`src/rtl/aes_round_ctrl_if.sv`:
```
// ---------------------------------------------------------------------------
// aes_round_ctrl_if
// Bundles the signals between the AES-128 round sequencer and its
// neighbours: the plaintext input handshake, the key expander request,
// the round datapath step enables and the ciphertext output handshake.
//   master : the sequencer (drives requests, enables and handshake status)
//   slave  : the surrounding datapath / key expander / port logic
// ---------------------------------------------------------------------------
interface aes_round_ctrl_if;

  // Plaintext input handshake
  logic       in_valid;
  logic       in_ready;
  logic       load_state;

  // Key expander request
  logic       key_req;
  logic [3:0] key_round;
  logic       key_ack;

  // Round datapath step enables
  logic       enb_sb;
  logic       enbsr;
  logic       enb_mc;
  logic       enb_ark;

  // Ciphertext output handshake and status
  logic       out_valid;
  logic       out_ready;
  logic       busy;

  modport master (
    input  in_valid,
    input  key_ack,
    input  out_ready,
    output in_ready,
    output load_state,
    output key_req,
    output key_round,
    output enb_sb,
    output enbsr,
    output enb_mc,
    output enb_ark,
    output out_valid,
    output busy
  );

  modport slave (
    output in_valid,
    output key_ack,
    output out_ready,
    input  in_ready,
    input  load_state,
    input  key_req,
    input  key_round,
    input  enb_sb,
    input  enbsr,
    input  enb_mc,
    input  enb_ark,
    input  out_valid,
    input  busy
  );

endinterface : aes_round_ctrl_if

```
`src/rtl/aes_round_ctrl.sv`:
```
// ---------------------------------------------------------------------------
// aes_round_ctrl
// Round sequencer for the AES-128 encoder datapath.
//
// A plaintext block is accepted in IDLE (load_state pulses in the accept
// cycle).  In RUN the controller requests round key rnd from the key
// expander and, in the cycle the key is acknowledged, pulses the step
// enables for that round:
//   round 0        : AddRoundKey only (initial key whitening)
//   rounds 1..NR-1 : SubBytes, ShiftRows, MixColumns, AddRoundKey
//   round NR       : SubBytes, ShiftRows, AddRoundKey (no MixColumns)
// After the last round the ciphertext is offered in OUT until accepted.
//
// Optional feature (macro AES_CTRL_ABORT_EN): adds an abort input that
// drops an in-flight block in RUN or OUT and returns to IDLE.  Without the
// macro there is no abort port and a block always completes unless reset.
// ---------------------------------------------------------------------------
module aes_round_ctrl #(
  parameter int NR = 10  // number of rounds; must fit the 4-bit round counter
) (
  input  logic             clk,
  input  logic             rst_n,
`ifdef AES_CTRL_ABORT_EN
  input  logic             abort,
`endif
  aes_round_ctrl_if.master bus
);

  typedef enum logic [1:0] {
    IDLE = 2'd0,
    RUN  = 2'd1,
    OUT  = 2'd2
  } state_t;

  localparam logic [3:0] LAST_RND = 4'(NR);

  state_t     state;
  logic [3:0] rnd;

  // Handshake/status flags are kept as flops alongside the state so the
  // Moore-type outputs come straight from registers.
  logic in_ready_q;
  logic key_req_q;
  logic out_valid_q;
  logic busy_q;

  logic abort_now;
  logic step_fire;
  logic first_rnd;
  logic last_rnd;

`ifdef AES_CTRL_ABORT_EN
  // Abort only has meaning while a block is in flight; in IDLE it is ignored
  // so the accept path is never masked.
  assign abort_now = abort & busy_q;
`else
  assign abort_now = 1'b0;
`endif

  assign first_rnd = (rnd == 4'd0);
  assign last_rnd  = (rnd == LAST_RND);

  // A round step happens exactly when a requested key arrives and the
  // block is not being dropped in the same cycle.
  assign step_fire = key_req_q & bus.key_ack & ~abort_now;

  // Per-round step enables, decoded from the round index.
  always_comb begin
    // NOTE: every output of an always_comb gets a default first so that no
    // path leaves it unassigned, which would otherwise infer a latch.
    bus.enb_sb  = 1'b0;
    bus.enbsr   = 1'b0;
    bus.enb_mc  = 1'b0;
    bus.enb_ark = 1'b0;
    if (step_fire) begin
      bus.enb_ark = 1'b1;
      if (!first_rnd) begin
        bus.enb_sb = 1'b1;
        bus.enbsr  = 1'b1;
        bus.enb_mc = ~last_rnd;
      end
    end
  end

  // load_state is combinational with the accept so the datapath captures
  // the plaintext in the same cycle the handshake completes.
  assign bus.load_state = in_ready_q & bus.in_valid;
  assign bus.in_ready   = in_ready_q;
  assign bus.key_req    = key_req_q & ~abort_now;
  assign bus.out_valid  = out_valid_q & ~abort_now;
  assign bus.busy       = busy_q;
  // rnd is zero outside RUN, so it can be exported directly.
  assign bus.key_round  = rnd;

  // Sequencer FSM: state, round counter and registered handshake flags.
  always_ff @(posedge clk or negedge rst_n) begin
    // NOTE: sequential state is updated only with non-blocking assignments
    // so every flop samples pre-edge values regardless of statement order.
    if (!rst_n) begin
      state       <= IDLE;
      rnd         <= 4'd0;
      in_ready_q  <= 1'b1;
      key_req_q   <= 1'b0;
      out_valid_q <= 1'b0;
      busy_q      <= 1'b0;
    end else begin
      case (state)
        IDLE: begin
          if (bus.in_valid) begin
            state      <= RUN;
            rnd        <= 4'd0;
            in_ready_q <= 1'b0;
            key_req_q  <= 1'b1;
            busy_q     <= 1'b1;
          end
        end

        RUN: begin
          if (abort_now) begin
            state      <= IDLE;
            rnd        <= 4'd0;
            in_ready_q <= 1'b1;
            key_req_q  <= 1'b0;
            busy_q     <= 1'b0;
          end else if (bus.key_ack) begin
            if (last_rnd) begin
              state       <= OUT;
              rnd         <= 4'd0;
              key_req_q   <= 1'b0;
              out_valid_q <= 1'b1;
            end else begin
              rnd <= rnd + 4'd1;
            end
          end
        end

        OUT: begin
          if (abort_now || bus.out_ready) begin
            state       <= IDLE;
            rnd         <= 4'd0;
            in_ready_q  <= 1'b1;
            out_valid_q <= 1'b0;
            busy_q      <= 1'b0;
          end
        end

        default: begin
          state       <= IDLE;
          rnd         <= 4'd0;
          in_ready_q  <= 1'b1;
          key_req_q   <= 1'b0;
          out_valid_q <= 1'b0;
          busy_q      <= 1'b0;
        end
      endcase
    end
  end

  // Structural invariants of the sequencer.
  a_enb_needs_ack : assert property (@(posedge clk) disable iff (!rst_n)
    (bus.enb_sb || bus.enbsr || bus.enb_mc || bus.enb_ark) |-> (state == RUN && bus.key_ack));

  a_mc_full_round : assert property (@(posedge clk) disable iff (!rst_n)
    bus.enb_mc |-> (bus.enb_sb && bus.enbsr && bus.enb_ark));

  a_rnd_range : assert property (@(posedge clk) disable iff (!rst_n)
    rnd <= LAST_RND);

  a_key_round_hold : assert property (@(posedge clk) disable iff (!rst_n)
    (bus.key_req && !bus.key_ack) |=> $stable(bus.key_round));

  a_load_when_idle : assert property (@(posedge clk) disable iff (!rst_n)
    bus.load_state |-> bus.in_ready);

  a_no_overlap : assert property (@(posedge clk) disable iff (!rst_n)
    bus.out_valid |-> !bus.in_ready);

endmodule : aes_round_ctrl

```
`src/flat_wrapper.sv`:
```
// flat-port wrapper written by rule: the top's interface ports become plain ports
module aes_round_ctrl_flat 
#(
  parameter int NR = 10                                                       
)
  (clk, rst_n, bus_in_valid, bus_key_ack, bus_out_ready, bus_in_ready, bus_load_state, bus_key_req, bus_key_round, bus_enb_sb, bus_enbsr, bus_enb_mc, bus_enb_ark, bus_out_valid, bus_busy);
  aes_round_ctrl_if bus_i ();
  input  logic clk;
  input  logic rst_n;
  input wire logic [$bits(bus_i.in_valid)-1:0] bus_in_valid;
  input wire logic [$bits(bus_i.key_ack)-1:0] bus_key_ack;
  input wire logic [$bits(bus_i.out_ready)-1:0] bus_out_ready;
  output wire logic [$bits(bus_i.in_ready)-1:0] bus_in_ready;
  output wire logic [$bits(bus_i.load_state)-1:0] bus_load_state;
  output wire logic [$bits(bus_i.key_req)-1:0] bus_key_req;
  output wire logic [$bits(bus_i.key_round)-1:0] bus_key_round;
  output wire logic [$bits(bus_i.enb_sb)-1:0] bus_enb_sb;
  output wire logic [$bits(bus_i.enbsr)-1:0] bus_enbsr;
  output wire logic [$bits(bus_i.enb_mc)-1:0] bus_enb_mc;
  output wire logic [$bits(bus_i.enb_ark)-1:0] bus_enb_ark;
  output wire logic [$bits(bus_i.out_valid)-1:0] bus_out_valid;
  output wire logic [$bits(bus_i.busy)-1:0] bus_busy;
  assign bus_i.in_valid = bus_in_valid;
  assign bus_i.key_ack = bus_key_ack;
  assign bus_i.out_ready = bus_out_ready;
  assign bus_in_ready = bus_i.in_ready;
  assign bus_load_state = bus_i.load_state;
  assign bus_key_req = bus_i.key_req;
  assign bus_key_round = bus_i.key_round;
  assign bus_enb_sb = bus_i.enb_sb;
  assign bus_enbsr = bus_i.enbsr;
  assign bus_enb_mc = bus_i.enb_mc;
  assign bus_enb_ark = bus_i.enb_ark;
  assign bus_out_valid = bus_i.out_valid;
  assign bus_busy = bus_i.busy;
  aes_round_ctrl #(.NR(NR)) u_core (.clk(clk), .rst_n(rst_n), .bus(bus_i));
endmodule
```
`config.mk`:
```
export PLATFORM = asap7
export DESIGN_NAME = aes_round_ctrl_flat
export DESIGN_NICKNAME = d
export VERILOG_FILES = /design/src/rtl/aes_round_ctrl_if.sv /design/src/rtl/aes_round_ctrl.sv /design/src/flat_wrapper.sv
export SDC_FILE = /design/constraint.sdc
export NUM_CORES = 1
export LEC_CHECK = 0
export CAP_MARGIN = 30
export CORE_MARGIN = 3
export CORE_UTILIZATION = 50
export CORNER = BC
export CTS_BUF_LIST = BUFx4_ASAP7_75t_R BUFx8_ASAP7_75t_R
export CTS_CLUSTER_SIZE = 14
export DETAILED_ROUTE_END_ITERATION = 8
export DONT_BUFFER_PORTS = 1
export GPL_TIMING_DRIVEN = 0
export PLACE_DENSITY = 0.72
export SLEW_MARGIN = 0
export SYNTH_ARGS = -nofsm -noshare
export SYNTH_HDL_FRONTEND = slang
export SYNTH_SLANG_ARGS = --single-unit
```
`constraint.sdc`:
```
# times in ps, capacitances in fF
create_clock -name clk -period 145 [get_ports clk]
set_input_delay 0 -clock clk [delete_from_list [all_inputs] [get_ports clk]]
set_output_delay 0 -clock clk [all_outputs]
set_load 2 [all_outputs]
```
-- Word level (Yosys, flattened, before mapping)
Index checks and enable logic that the tools add are counted.
- muxes and demuxes: 27
- bitwise gates (word level): 6
- add/sub/neg operators: 1
- reductions and logical operators: 7
- eq/ne operators: 7
- operators by type and width (kind ; number):
    4-bit 2-to-1 mux ; 4
    1-bit 2-to-1 mux ; 13
    1-bit case mux with 3 select lines ; 4
    4-bit case mux with 3 select lines ; 1
    4-bit AND reduction ; 3
    2-bit 2-to-1 mux ; 4
    2-bit inequality test, second input constant ; 3
    2-bit case mux with 3 select lines ; 1
    3-bit AND reduction ; 2
    4-bit by 1-bit adder with 4-bit output, second input constant ; 1
    4-bit == test, second input constant ; 1
    4-bit zero test ; 1
    1-bit inverter ; 4
    1-bit bitwise AND ; 2
    2-bit by 1-bit == test with 1-bit output, second input constant ; 1
    2-bit == test, second input constant ; 1
    2-bit zero test ; 1
    2-bit by 1-bit inequality test with 1-bit output, second input constant ; 1
- bits of input ports: 5
- register bits after elaboration: 10
- output and inout bits: 13

-- Depth between registers and ports, before layout
Gate-level depths: netlist (run 1).
- depth in word-level cells: 4
- mapped depth: 5
- depth with buffers taken out: 4

-- Worst setup path after synthesis (run 1)
Ideal clock, no wire load.
- kind: register to register
- start point: register u_core.state[0]
- end point: register u_core.rnd[1], in the netlist u_core.bus.key_round[1]
- stages on the path, launching flop included: 6
- period minus slack after synthesis: 162.6 ps
- required time: 129.6 ps
- arrival time: 147.1 ps
- buffers on the path: 1
- slack: -17.6 ps
- setup time: 15.4 ps
- path through: DFFASRHQNx1 -> NAND2x1 -> OA211x2 -> BUFx6f -> OR5x1 -> OAI21x1
- cells in the longest elaborated chain, start to end: 3
- elaborated cells between the ends (all ways): 8
- classes of those cells: eq/ne (5); mux (1); reduce/logical (2)
- RTL lines (item ; line ; text):
    from (decl) ; aes_round_ctrl.sv:37 ; state_t state;
    from (signal assigned) ; aes_round_ctrl.sv:100 ; state <= IDLE;
    from (signal assigned) ; aes_round_ctrl.sv:110 ; state <= RUN;
    from (signal assigned) ; aes_round_ctrl.sv:120 ; state <= IDLE;
    2-bit == test, or another cell as far along ; aes_round_ctrl.sv:107 ; case (state)
    2-bit inequality test (no line) ; n/a ;
    3-bit AND reduction (no line) ; n/a ;
    to (signal assigned) ; aes_round_ctrl.sv:132 ; rnd <= rnd + 4'd1;
    to (decl) ; aes_round_ctrl.sv:38 ; logic [3:0] rnd;
Several ways; a longest one is shown, not always the timed one.
A chain may end at the register's enable or synchronous reset.

-- Worst setup path after layout (run 1)
- start point: register u_core.state[0]
- end point: register u_core.rnd[3], in the netlist u_core.bus.key_round[3]
The elaborated chain is that of the path after synthesis.

==> summary.txt, run 1 <==
Run status
  • Outcome: finished, violations left
  • Failing checks: negative setup slack

Route
  • First-pass detailed-route iteration total: 2
  • Wl on M2: 75 microns
  • Total number of vias: 820
  • Routed WL: 264 microns
  • Initial DRC count: 22
  • Wire length on M3: 139 microns
  • Via/cell ratio: 5.66
  • Post-DRT Antenna Nets: 0
  • M4 WL: 35 microns
  • Wire per inst: 1.82 microns
  • Top Metal Used: M5
  • # DRC: 0

Critical path
  • Slowest CP cell: DFFASRHQNx1
  • Crit path max fanout: 5
  • Nature of the critical path endpoint: flop
  • Worst path cell trace: BUFx6f -> INVx4 -> OA211x2 -> OA211x2 -> OR3x2
  • CP bufs+invs: 2
  • CP Launch Type: flop
  • WP data required: 176 ps
  • Most Frequent Cell on Critical Path: OA211x2
  • Top delay family on crit path: compound AO/OA/AOI/OAI gates
  • Data arrival time of the worst path: 195 ps
  • Crit Path Class: reg2reg
  • Crit path largest cell delay: 52 ps

STA
  • Worst slew margin: 0.887
  • Pins over their slew limit: 0
  • Worst-Margin Slew: 36.2 ps
  • Setup ws final: -18.5 ps
  • Final setup violation count: 10
  • Clock Skew: 1.15 ps
  • Post-layout min period: 163 ps
  • RSZ-0062 raised after global routing: yes
  • Final hold vios: 0
  • Setup TNS: -111 ps
  • Hold Slack: 2.48 ps
  • Final period util: 1.13
  • Fmax: 6120 MHz

Global route
  • First-pass GRT wire length: 402 microns
  • Grt total ovfl: 0
  • Overall Global Routing Usage: 0.0300
  • Number of global-route vias before repair: 777
  • Pin count of the biggest net entering global routing: 11

Logic synthesis
  • Synthesized flop and latch total: 10
  • Post-Syn Instances: 72
  • Yosys cell types: 23
  • Warnings from Yosys: 1
  • Mapped Area: 9.32 sq um
  • Syn_area_per_cell: 0.129 sq um
  • Seq/Total Area, Yosys: 0.407

Die
  • Total die area: 106 sq um
  • Starting Density: 0.539
  • Top Ports: 18
  • Die Span Y: 10.3 microns
  • Die X: 10.3 microns
  • Core ar.: 17.3 sq um
  • Row count: 15

Clock network
  • Worst-skew pair later-pin latency: 36 ps
  • Root Buffer: BUFx4
  • TritonCTS clock tree: built
  • Clock sink count: 10
  • Total CTS buffers: 3
  • Reg clk slew, reported paths: 12 ps
  • Max Root-Sink Buffers: 2
  • H-tree levels: 1

Final layout
  • Nets: 121
  • Share of cells above drive strength 1: 0.522
  • Layout fillers: 89
  • Multi-input gate area: 4.78 sq um
  • Antenna diodes: 0
  • Area Growth Syn to Fin: 50.4%
  • Core Util, Final: 0.811
  • Register Area: 3.79 sq um
  • Fin cells: 145
  • Design area: 14.0 sq um

Placement
  • Placer Congestion: 0.468
  • DP Area: 10.6 sq um
  • Cell count after placement: 111
  • Buffers on Ports: 0
  • Dpl hpwl: 172 microns

Worst hold path
  • Hold Path Class: in2reg

Power
  • Cell Pwr Density: 64600 nW/um^2
  • LEAKAGE: 7.84 nW
  • Peak supply drop: 15.3 mV

Job
  • MaxCap Viol Count: 0
-- worst paths after layout --
kind                                                 startpoint                             endpoint  slack (ps)  cells past startpoint
worst min-delay path                              bus_out_ready          u_core.state[1]$_DFFE_PN0P_           2                      5
max in group asynchronous                                 rst_n      u_core.bus.in_ready$_DFFE_PN1P_         111                      5
min in group asynchronous                                 rst_n         u_core.key_req_q$_DFFE_PN0P_          11                      5
worst max-delay path                u_core.state[0]$_DFFE_PN0P_  u_core.bus.key_round[3]$_DFFE_PN0P_         -18                      5
worst min register to register  u_core.bus.in_ready$_DFFE_PN1P_      u_core.bus.in_ready$_DFFE_PN1P_          50                      2
worst max register to register      u_core.state[0]$_DFFE_PN0P_  u_core.bus.key_round[3]$_DFFE_PN0P_         -18                      5
-- flip-flops by register name, indices dropped and copies added, names as in the netlist --
| name | cells |
|---|---|
| u_core.bus.key_round | 4 |
| u_core.state | 2 |
| u_core.bus.busy | 1 |
| u_core.bus.in_ready | 1 |
| u_core.key_req_q | 1 |
| u_core.out_valid_q | 1 |
-- cells in the mapped netlist (all sizes together) --
| library cell | count | area share |
|---|---|---|
| OR5 | 2 | 0.025 |
| OR2 | 2 | 0.019 |
| BUF | 4 | 0.049 |
| OA211 | 3 | 0.038 |
| OAI21 | 3 | 0.038 |
| NAND2 | 8 | 0.075 |
| AO21 | 4 | 0.038 |
| AND3 | 1 | 0.0094 |
| OA21 | 6 | 0.066 |
| INV | 14 | 0.070 |
| NOR3 | 1 | 0.017 |
| NOR2 | 1 | 0.0094 |
| OAI22 | 1 | 0.016 |
| OR3 | 4 | 0.039 |
| TIEHI | 1 | 0.0047 |
| AO32 | 2 | 0.025 |
| AND2 | 4 | 0.038 |
| DFFASRHQN | 10 | 0.41 |
| AOI211 | 1 | 0.019 |
-- routing by layer --
metal / track usage / vias up
M1: - / 313
M3: 0.0618 / 58
M2: 0.0510 / 434
M7: 0 / -
M4: 0.0196 / 15
M6: 0 / 0
M5: 0.0134 / 0
-- final cells by class --
type,instances,share of cell area
Multi-Input combinational cell,43,0.341
Sequential cell,10,0.271
Timing Repair Buffer,31,0.185
Tap cell,30,0.0624
Inverter,14,0.0479
Clock buffer,4,0.0343
Tie cell,10,0.0312
Buffer,3,0.0271
-- cell usage in the layout, fill, tap and decap left out --
cell,instances
AND2x2,2
AND2x4,2
AND3x4,1
AO21x1,4
AO32x1,2
AOI211x1,1
BUFx2,16
BUFx3,14
BUFx4,3
BUFx6f,4
BUFx8,1
DFFASRHQNx1,10
INVx1,12
INVx2,1
INVx4,1
NAND2x1,6
NAND2x2,2
NOR2x2,1
NOR3x1,1
OA211x2,3
OA21x2,6
OAI21x1,3
OAI22x1,1
OR2x2,2
OR3x1,3
OR3x2,1
OR5x1,2
TIEHIx1,10
-- power by group --
group	switching, mW	leakage, nW	total, mW	internal, mW
registers	0.0401	1.18	0.220	0.180
clock network	0.0376	0.381	0.118	0.0800
logic	0.272	6.28	0.567	0.296
total	0.349	7.84	0.905	0.555
-- stage by stage --
stage / power (mW) / worst slack, ps
2_1_floorplan: 0.591 / -14.5
4_1_cts: 0.857 / -16.8
3_5_place_dp: 0.634 / -21.5
6_report: 0.905 / -18.5
5_1_grt: 0.937 / -21.1
3_3_place_gp: 0.626 / -19.5
-- repair_timing --
item | CTS | global route
setup buffers | 9 | 6
hold buffers | 16 | 0
gates resized for setup | 7 | 4
hold endpoints to repair | 18 | 0
pin swaps | 5 | 4
endpoints found under the setup margin | 10 | 11
-- kinds of logic (layout without fill, tap and decap cells) --
group                  after synthesis  after routing  synth area share
AO/OA/AOI/OAI                       20             20             0.238
buffers and inverters               18             52             0.119
flip-flops                          10             10             0.407
other                                1             10           0.00469
AND/OR/NAND/NOR                     23             23             0.232
-- worst min-delay path: stages --
cell and delay, ps:
BUFx2 10, BUFx2 12, BUFx2 12, OR3x1 11
NAND2x1 5
No activity file was read; power rests on OpenSTA's default activity.
==> inputs of run 2 (changes only) <==
==> constraint.sdc (replaced) <==
# times in ps, capacitances in fF
create_clock -name clk -period 140 [get_ports clk]
set_input_delay 0 -clock clk [delete_from_list [all_inputs] [get_ports clk]]
set_output_delay 0 -clock clk [all_outputs]
set_load 2 [all_outputs]
==> run 2 against run 1 <==
The run still ends with negative setup slack unresolved. Hold slack stayed put. Cell area stayed put. Total power is 3.5% higher. Critical path depth stayed put. Cell count stayed put. Highest routed layer unchanged. Critical path type unchanged. Register-to-register slack worse by 5 ps. Global-route usage stayed put. Worst setup slack worse by 5.0 ps. Clock skew hardly changed. Clock power is 3% higher.
==> summary.txt, run 2 (synthesized netlist as in run 1, its figures left out) <==
Run status
  • Outcome: finished, violations left
  • Failing checks: negative setup slack

Die
  • Row count: 15
  • Core ar.: 17.3 sq um
  • Top Ports: 18
  • Starting Density: 0.539
  • Total die area: 106 sq um
  • Die X: 10.3 microns
  • Die Span Y: 10.3 microns

Global route
  • Grt total ovfl: 0
  • Overall Global Routing Usage: 0.0300
  • First-pass GRT wire length: 402 microns
  • Pin count of the biggest net entering global routing: 11
  • Number of global-route vias before repair: 779

Critical path
  • FF-to-FF path depth: 5
  • Slowest CP cell: DFFASRHQNx1
  • Crit path max fanout: 5
  • Worst path cell trace: BUFx6f -> INVx4 -> OA211x2 -> OA211x2 -> OR3x2
  • Nature of the critical path endpoint: flop
  • Most Frequent Cell on Critical Path: OA211x2
  • WP data required: 171 ps
  • Data arrival time of the worst path: 195 ps
  • Crit path largest cell delay: 52 ps
  • Crit Path Class: reg2reg
  • CP Launch Type: flop

Route
  • Via/cell ratio: 5.66
  • Wire per inst: 1.82 microns
  • First-pass detailed-route iteration total: 2
  • Wire length on M3: 138 microns
  • Wl on M2: 74 microns
  • Initial DRC count: 25
  • M4 WL: 35 microns
  • Post-DRT Antenna Nets: 0
  • Total number of vias: 821
  • # DRC: 0
  • Routed WL: 264 microns

Power
  • Total power draw: 0.937 mW
  • Internal power: 0.575 mW
  • Peak supply drop: 15.8 mV
  • Clock group share of total power: 0.130
  • Psw: 0.362 mW
  • Switching Share: 0.386
  • Comb pwr share: 0.627
  • Cell Pwr Density: 66900 nW/um^2
  • LEAKAGE: 7.84 nW
  • Register share of total power: 0.243

Clock network
  • H-tree levels: 1
  • Clock sink count: 10
  • Total CTS buffers: 3
  • Reg clk slew, reported paths: 12 ps
  • Max Root-Sink Buffers: 2
  • TritonCTS clock tree: built
  • Worst-skew pair later-pin latency: 36 ps
  • Root Buffer: BUFx4

STA
  • Final hold vios: 0
  • Post-layout min period: 163 ps
  • Setup ws final: -23.5 ps
  • Worst-Margin Slew: 36.2 ps
  • RSZ-0062 raised after global routing: yes
  • Pins over their slew limit: 0
  • Worst slew margin: 0.887
  • Clock Skew: 1.16 ps
  • Final setup violation count: 11
  • Final period util: 1.17
  • Setup TNS: -162 ps
  • Fmax: 6120 MHz

Final layout
  • Antenna diodes: 0
  • Leading cell types in the layout, fill and taps excluded: 16 x BUFx2, 14 x BUFx3, 12 x INVx1, 10 x DFFASRHQNx1, 10 x TIEHIx1
  • Share of cells above drive strength 1: 0.522
  • Nets: 121
  • Max reg flops: 4
  • Area Growth Syn to Fin: 50.4%
  • Core Util, Final: 0.811
  • Commonest non-fill, non-tap cell in the layout: BUFx2

Placement
  • Placer Congestion: 0.468
  • Dpl hpwl: 172 microns
  • Buffers on Ports: 0

Job
  • MaxCap Viol Count: 0

Worst hold path
  • Worst hold stages: 5
  • Hold Path Class: in2reg
-- run 2: cell counts in the layout (fill, tap and decap cells not counted) --
Identical to the previous run, type by type.
-- run 2: layer usage --
| layer | up-vias | global-route usage | share of wire |
|---|---|---|---|
| M1 | 313 | - | - |
| M2 | 435 | 0.0510 | 0.28 |
| M3 | 58 | 0.0618 | 0.52 |
| M4 | 15 | 0.0196 | 0.13 |
| M5 | 0 | 0.0134 | 0.053 |
| M6 | 0 | 0 | 0 |
| M7 | - | 0 | 0 |
-- run 2: power by group through the flow --
stage	Clock (mW)	Combinational, mW	Sequential [mW]
CTS	0.122	0.538	0.228
finish	0.122	0.587	0.228
global route	0.126	0.613	0.231
detailed placement	0	0.415	0.242
floorplan	0	0.378	0.234
global placement	0	0.410	0.239
-- run 2: layout make-up --
cell class	count	area [sq um]
buffer	3	0.379
clock buffer	4	0.481
fill	89	3.27
inverter	14	0.671
multi-input combinational	43	4.78
sequential	10	3.79
tap	30	0.875
tie	10	0.437
timing repair buffer	31	2.60
-- run 2: what timing repair did --
item,4_1_cts,5_1_grt
pin swaps,5,4
gates resized for setup,7,4
setup buffers,9,6
cloned,0,0
hold endpoints to repair,18,0
endpoints found under the setup margin,10,12
hold buffers,16,0
-- run 2: critical path: cells and delay by family (launching register included) --
kind | cells | cell delay [ps]
buf+inv | 2 | 24
compound gates | 2 | 60
flops | 1 | 52
simple gates | 1 | 22
-- run 2: worst paths after layout --
path | slack [ps] | start | to
worst max-delay path | -23 | u_core.state[0]$_DFFE_PN0P_ | u_core.bus.key_round[3]$_DFFE_PN0P_
worst min-delay path | 2 | bus_out_ready | u_core.state[1]$_DFFE_PN0P_
worst max register to register | -23 | u_core.state[0]$_DFFE_PN0P_ | u_core.bus.key_round[3]$_DFFE_PN0P_
worst min register to register | 50 | u_core.bus.in_ready$_DFFE_PN1P_ | u_core.bus.in_ready$_DFFE_PN1P_
max in group asynchronous | 106 | rst_n | u_core.bus.in_ready$_DFFE_PN1P_
min in group asynchronous | 11 | rst_n | u_core.key_req_q$_DFFE_PN0P_
-- run 2: through the flow --
stage	setup WS, ps	instances	hold slack [ps]	cell area [sq um]
floorplan	-19.5	81	-25.8	9.71
global placement	-24.5	111	-21.4	10.6
detailed placement	-26.5	111	-21.6	10.6
CTS	-21.8	140	2.47	13.4
global route	-26.1	145	2.27	14.0
finish	-23.5	145	2.48	14.0
==> inputs of run 3 (changes only) <==
--- a/config.mk
+++ b/config.mk
@@ -14,7 +14,8 @@
 export DETAILED_ROUTE_END_ITERATION = 8
 export DONT_BUFFER_PORTS = 1
 export GPL_TIMING_DRIVEN = 0
-export PLACE_DENSITY = 0.72
+export PLACE_DENSITY = 0.81
+export SKIP_LAST_GASP = 1
 export SLEW_MARGIN = 0
 export SYNTH_ARGS = -nofsm -noshare
 export SYNTH_HDL_FRONTEND = slang
==> run 3 against run 2 <==
The run still ends with negative setup slack unresolved. Via count shrank 1.9%. Worst setup slack better by 1.7 ps. First-iteration DRC count did not move. Sequential cell count is the same. Clock power about the same. Non-clock buffer count is 5 lower. Critical path type unchanged.
==> summary.txt, run 3 (synthesized netlist as in run 1, its figures left out) <==
Critical path
  • Setup crit end: u_core.bus.key_round[3]$_DFFE_PN0P_
  • Nature of the critical path endpoint: flop
  • Crit Path Class: reg2reg
  • Crit Reg-Reg Endpoint: u_core.bus.key_round[3]$_DFFE_PN0P_
  • Crit path max fanout: 5
  • Register-to-register setup slack: -22 ps
  • CP Launch Point: u_core.state[0]$_DFFE_PN0P_
  • Crit path largest cell delay: 51 ps
  • Data arrival time of the worst path: 193 ps
  • WP data required: 172 ps
  • Slowest CP cell: DFFASRHQNx1
  • RR Startpoint: u_core.state[0]$_DFFE_PN0P_
  • FF-to-FF path depth: 5
  • CP Launch Type: flop
  • Most Frequent Cell on Critical Path: OA211x2
  • Worst path cell trace: BUFx6f -> INVx4 -> OA211x2 -> OA211x2 -> OR3x2

Final layout
  • Area Growth Syn to Fin: 42.6%
  • Layout fillers: 90
  • Antenna diodes: 0
  • Leading cell types in the layout, fill and taps excluded: 16 x BUFx2, 12 x INVx1, 10 x BUFx3, 10 x DFFASRHQNx1, 10 x TIEHIx1
  • Commonest non-fill, non-tap cell in the layout: BUFx2
  • Fin cells: 140
  • Share of cells above drive strength 1: 0.482
  • Max reg flops: 4
  • Nets: 116
  • Core Util, Final: 0.769

Placement
  • Buffers on Ports: 0
  • Cell count after placement: 111
  • Dpl hpwl: 172 microns
  • Placer Congestion: 0.474

STA
  • Final period util: 1.16
  • Pins over their slew limit: 0
  • Fmax: 6180 MHz
  • Worst-Margin Slew: 35.8 ps
  • Clock Skew: 1.05 ps
  • Setup TNS: -134 ps
  • Final hold vios: 0
  • RSZ-0062 raised after global routing: yes
  • Setup ws final: -21.8 ps
  • Post-layout min period: 162 ps
  • Worst slew margin: 0.888
  • Final setup violation count: 11

Power
  • Peak supply drop: 16.7 mV
  • Cell Pwr Density: 65700 nW/um^2
  • LEAKAGE: 7.04 nW

Route
  • M4 WL: 30 microns
  • Routed WL: 254 microns
  • Wire length on M3: 127 microns
  • # DRC: 0
  • Total number of vias: 805
  • Wl on M2: 78 microns
  • Wire per inst: 1.81 microns
  • First-pass detailed-route iteration total: 2
  • Post-DRT Antenna Nets: 0
  • Initial DRC count: 25
  • Via/cell ratio: 5.75

Clock network
  • TritonCTS clock tree: built
  • Max Root-Sink Buffers: 2
  • H-tree levels: 1
  • Clock sink count: 10
  • Total CTS buffers: 3
  • Root Buffer: BUFx4
  • Reg clk slew, reported paths: 12 ps
  • Worst-skew pair later-pin latency: 36 ps

Die
  • Row count: 15
  • Die X: 10.3 microns
  • Starting Density: 0.539
  • Total die area: 106 sq um
  • Top Ports: 18
  • Die Span Y: 10.3 microns
  • Core ar.: 17.3 sq um

Global route
  • Number of global-route vias before repair: 825
  • Pin count of the biggest net entering global routing: 11
  • First-pass GRT wire length: 396 microns
  • Overall Global Routing Usage: 0.0293
  • Grt total ovfl: 0

Run status
  • Outcome: finished, violations left
  • Failing checks: negative setup slack

Job
  • MaxCap Viol Count: 0

Worst hold path
  • Hold Path Class: in2reg
-- run 3: how the worst min path moves through the flow --
stage	start	end	slack (ps)	cells past startpoint
6_report	bus_out_ready	u_core.state[1]$_DFFE_PN0P_	5	5
5_1_grt	bus_out_ready	u_core.state[1]$_DFFE_PN0P_	5	5
3_3_place_gp	rst_n	u_core.bus.in_ready$_DFFE_PN1P_	-21	0
3_5_place_dp	rst_n	u_core.bus.in_ready$_DFFE_PN1P_	-21	0
4_1_cts	bus_out_ready	u_core.bus.busy$_DFFE_PN0P_	3	4
2_1_floorplan	rst_n	u_core.bus.in_ready$_DFFE_PN1P_	-26	0
-- run 3: what timing repair did --
item	4_1_cts	5_1_grt
pin swaps	2	2
endpoints found under the setup margin	10	11
hold buffers	16	0
setup buffers	10	0
hold endpoints to repair	18	0
gates resized for setup	7	1
-- run 3: final cells by class --
cell class	count	area, sq um	share of cell area
Multi-Input combinational cell	43	4.61	0.347
Clock buffer	4	0.481	0.0362
Sequential cell	10	3.79	0.285
Inverter	14	0.671	0.0505
Buffer	3	0.321	0.0241
Timing Repair Buffer	26	2.10	0.158
Tap cell	30	0.875	0.0659
Tie cell	10	0.437	0.0329
-- run 3: metrics by stage --
| step | power [mW] | hold slack [ps] | cell area [sq um] | worst slack, ps |
|---|---|---|---|---|
| after detailed placement | 0.658 | -21.0 | 10.6 | -26.2 |
| after global routing | 0.902 | 4.90 | 13.3 | -22.3 |
| after floorplan | 0.612 | -25.8 | 9.71 | -19.5 |
| after CTS | 0.883 | 2.73 | 13.4 | -20.2 |
| after global placement | 0.648 | -21.4 | 10.6 | -24.8 |
| final | 0.873 | 5.04 | 13.3 | -21.8 |
-- run 3: report_power, final --
part | leakage (nW) | total (mW) | internal (mW) | switching, mW
clock | 0.381 | 0.123 | 0.0828 | 0.0398
sequential | 1.18 | 0.225 | 0.186 | 0.0388
combinational | 5.48 | 0.525 | 0.258 | 0.267
total | 7.04 | 0.873 | 0.527 | 0.346
-- run 3: layer usage --
layer | vias to the layer above | GRT usage | share of wire
M1 | 303 | - | -
M2 | 427 | 0.0482 | 0.31
M3 | 58 | 0.0607 | 0.50
M4 | 17 | 0.0200 | 0.12
M5 | 0 | 0.0142 | 0.067
M6 | 0 | 0 | 0
M7 | - | 0 | 0
-- run 3: critical path, delay by kind of cell (launching register included) --
| family | cells | cell delay, ps |
|---|---|---|
| buffers and inverters | 2 | 24 |
| DFF | 1 | 51 |
| and+or+nand+nor | 1 | 23 |
| AOI/OAI and AO/OA | 2 | 58 |
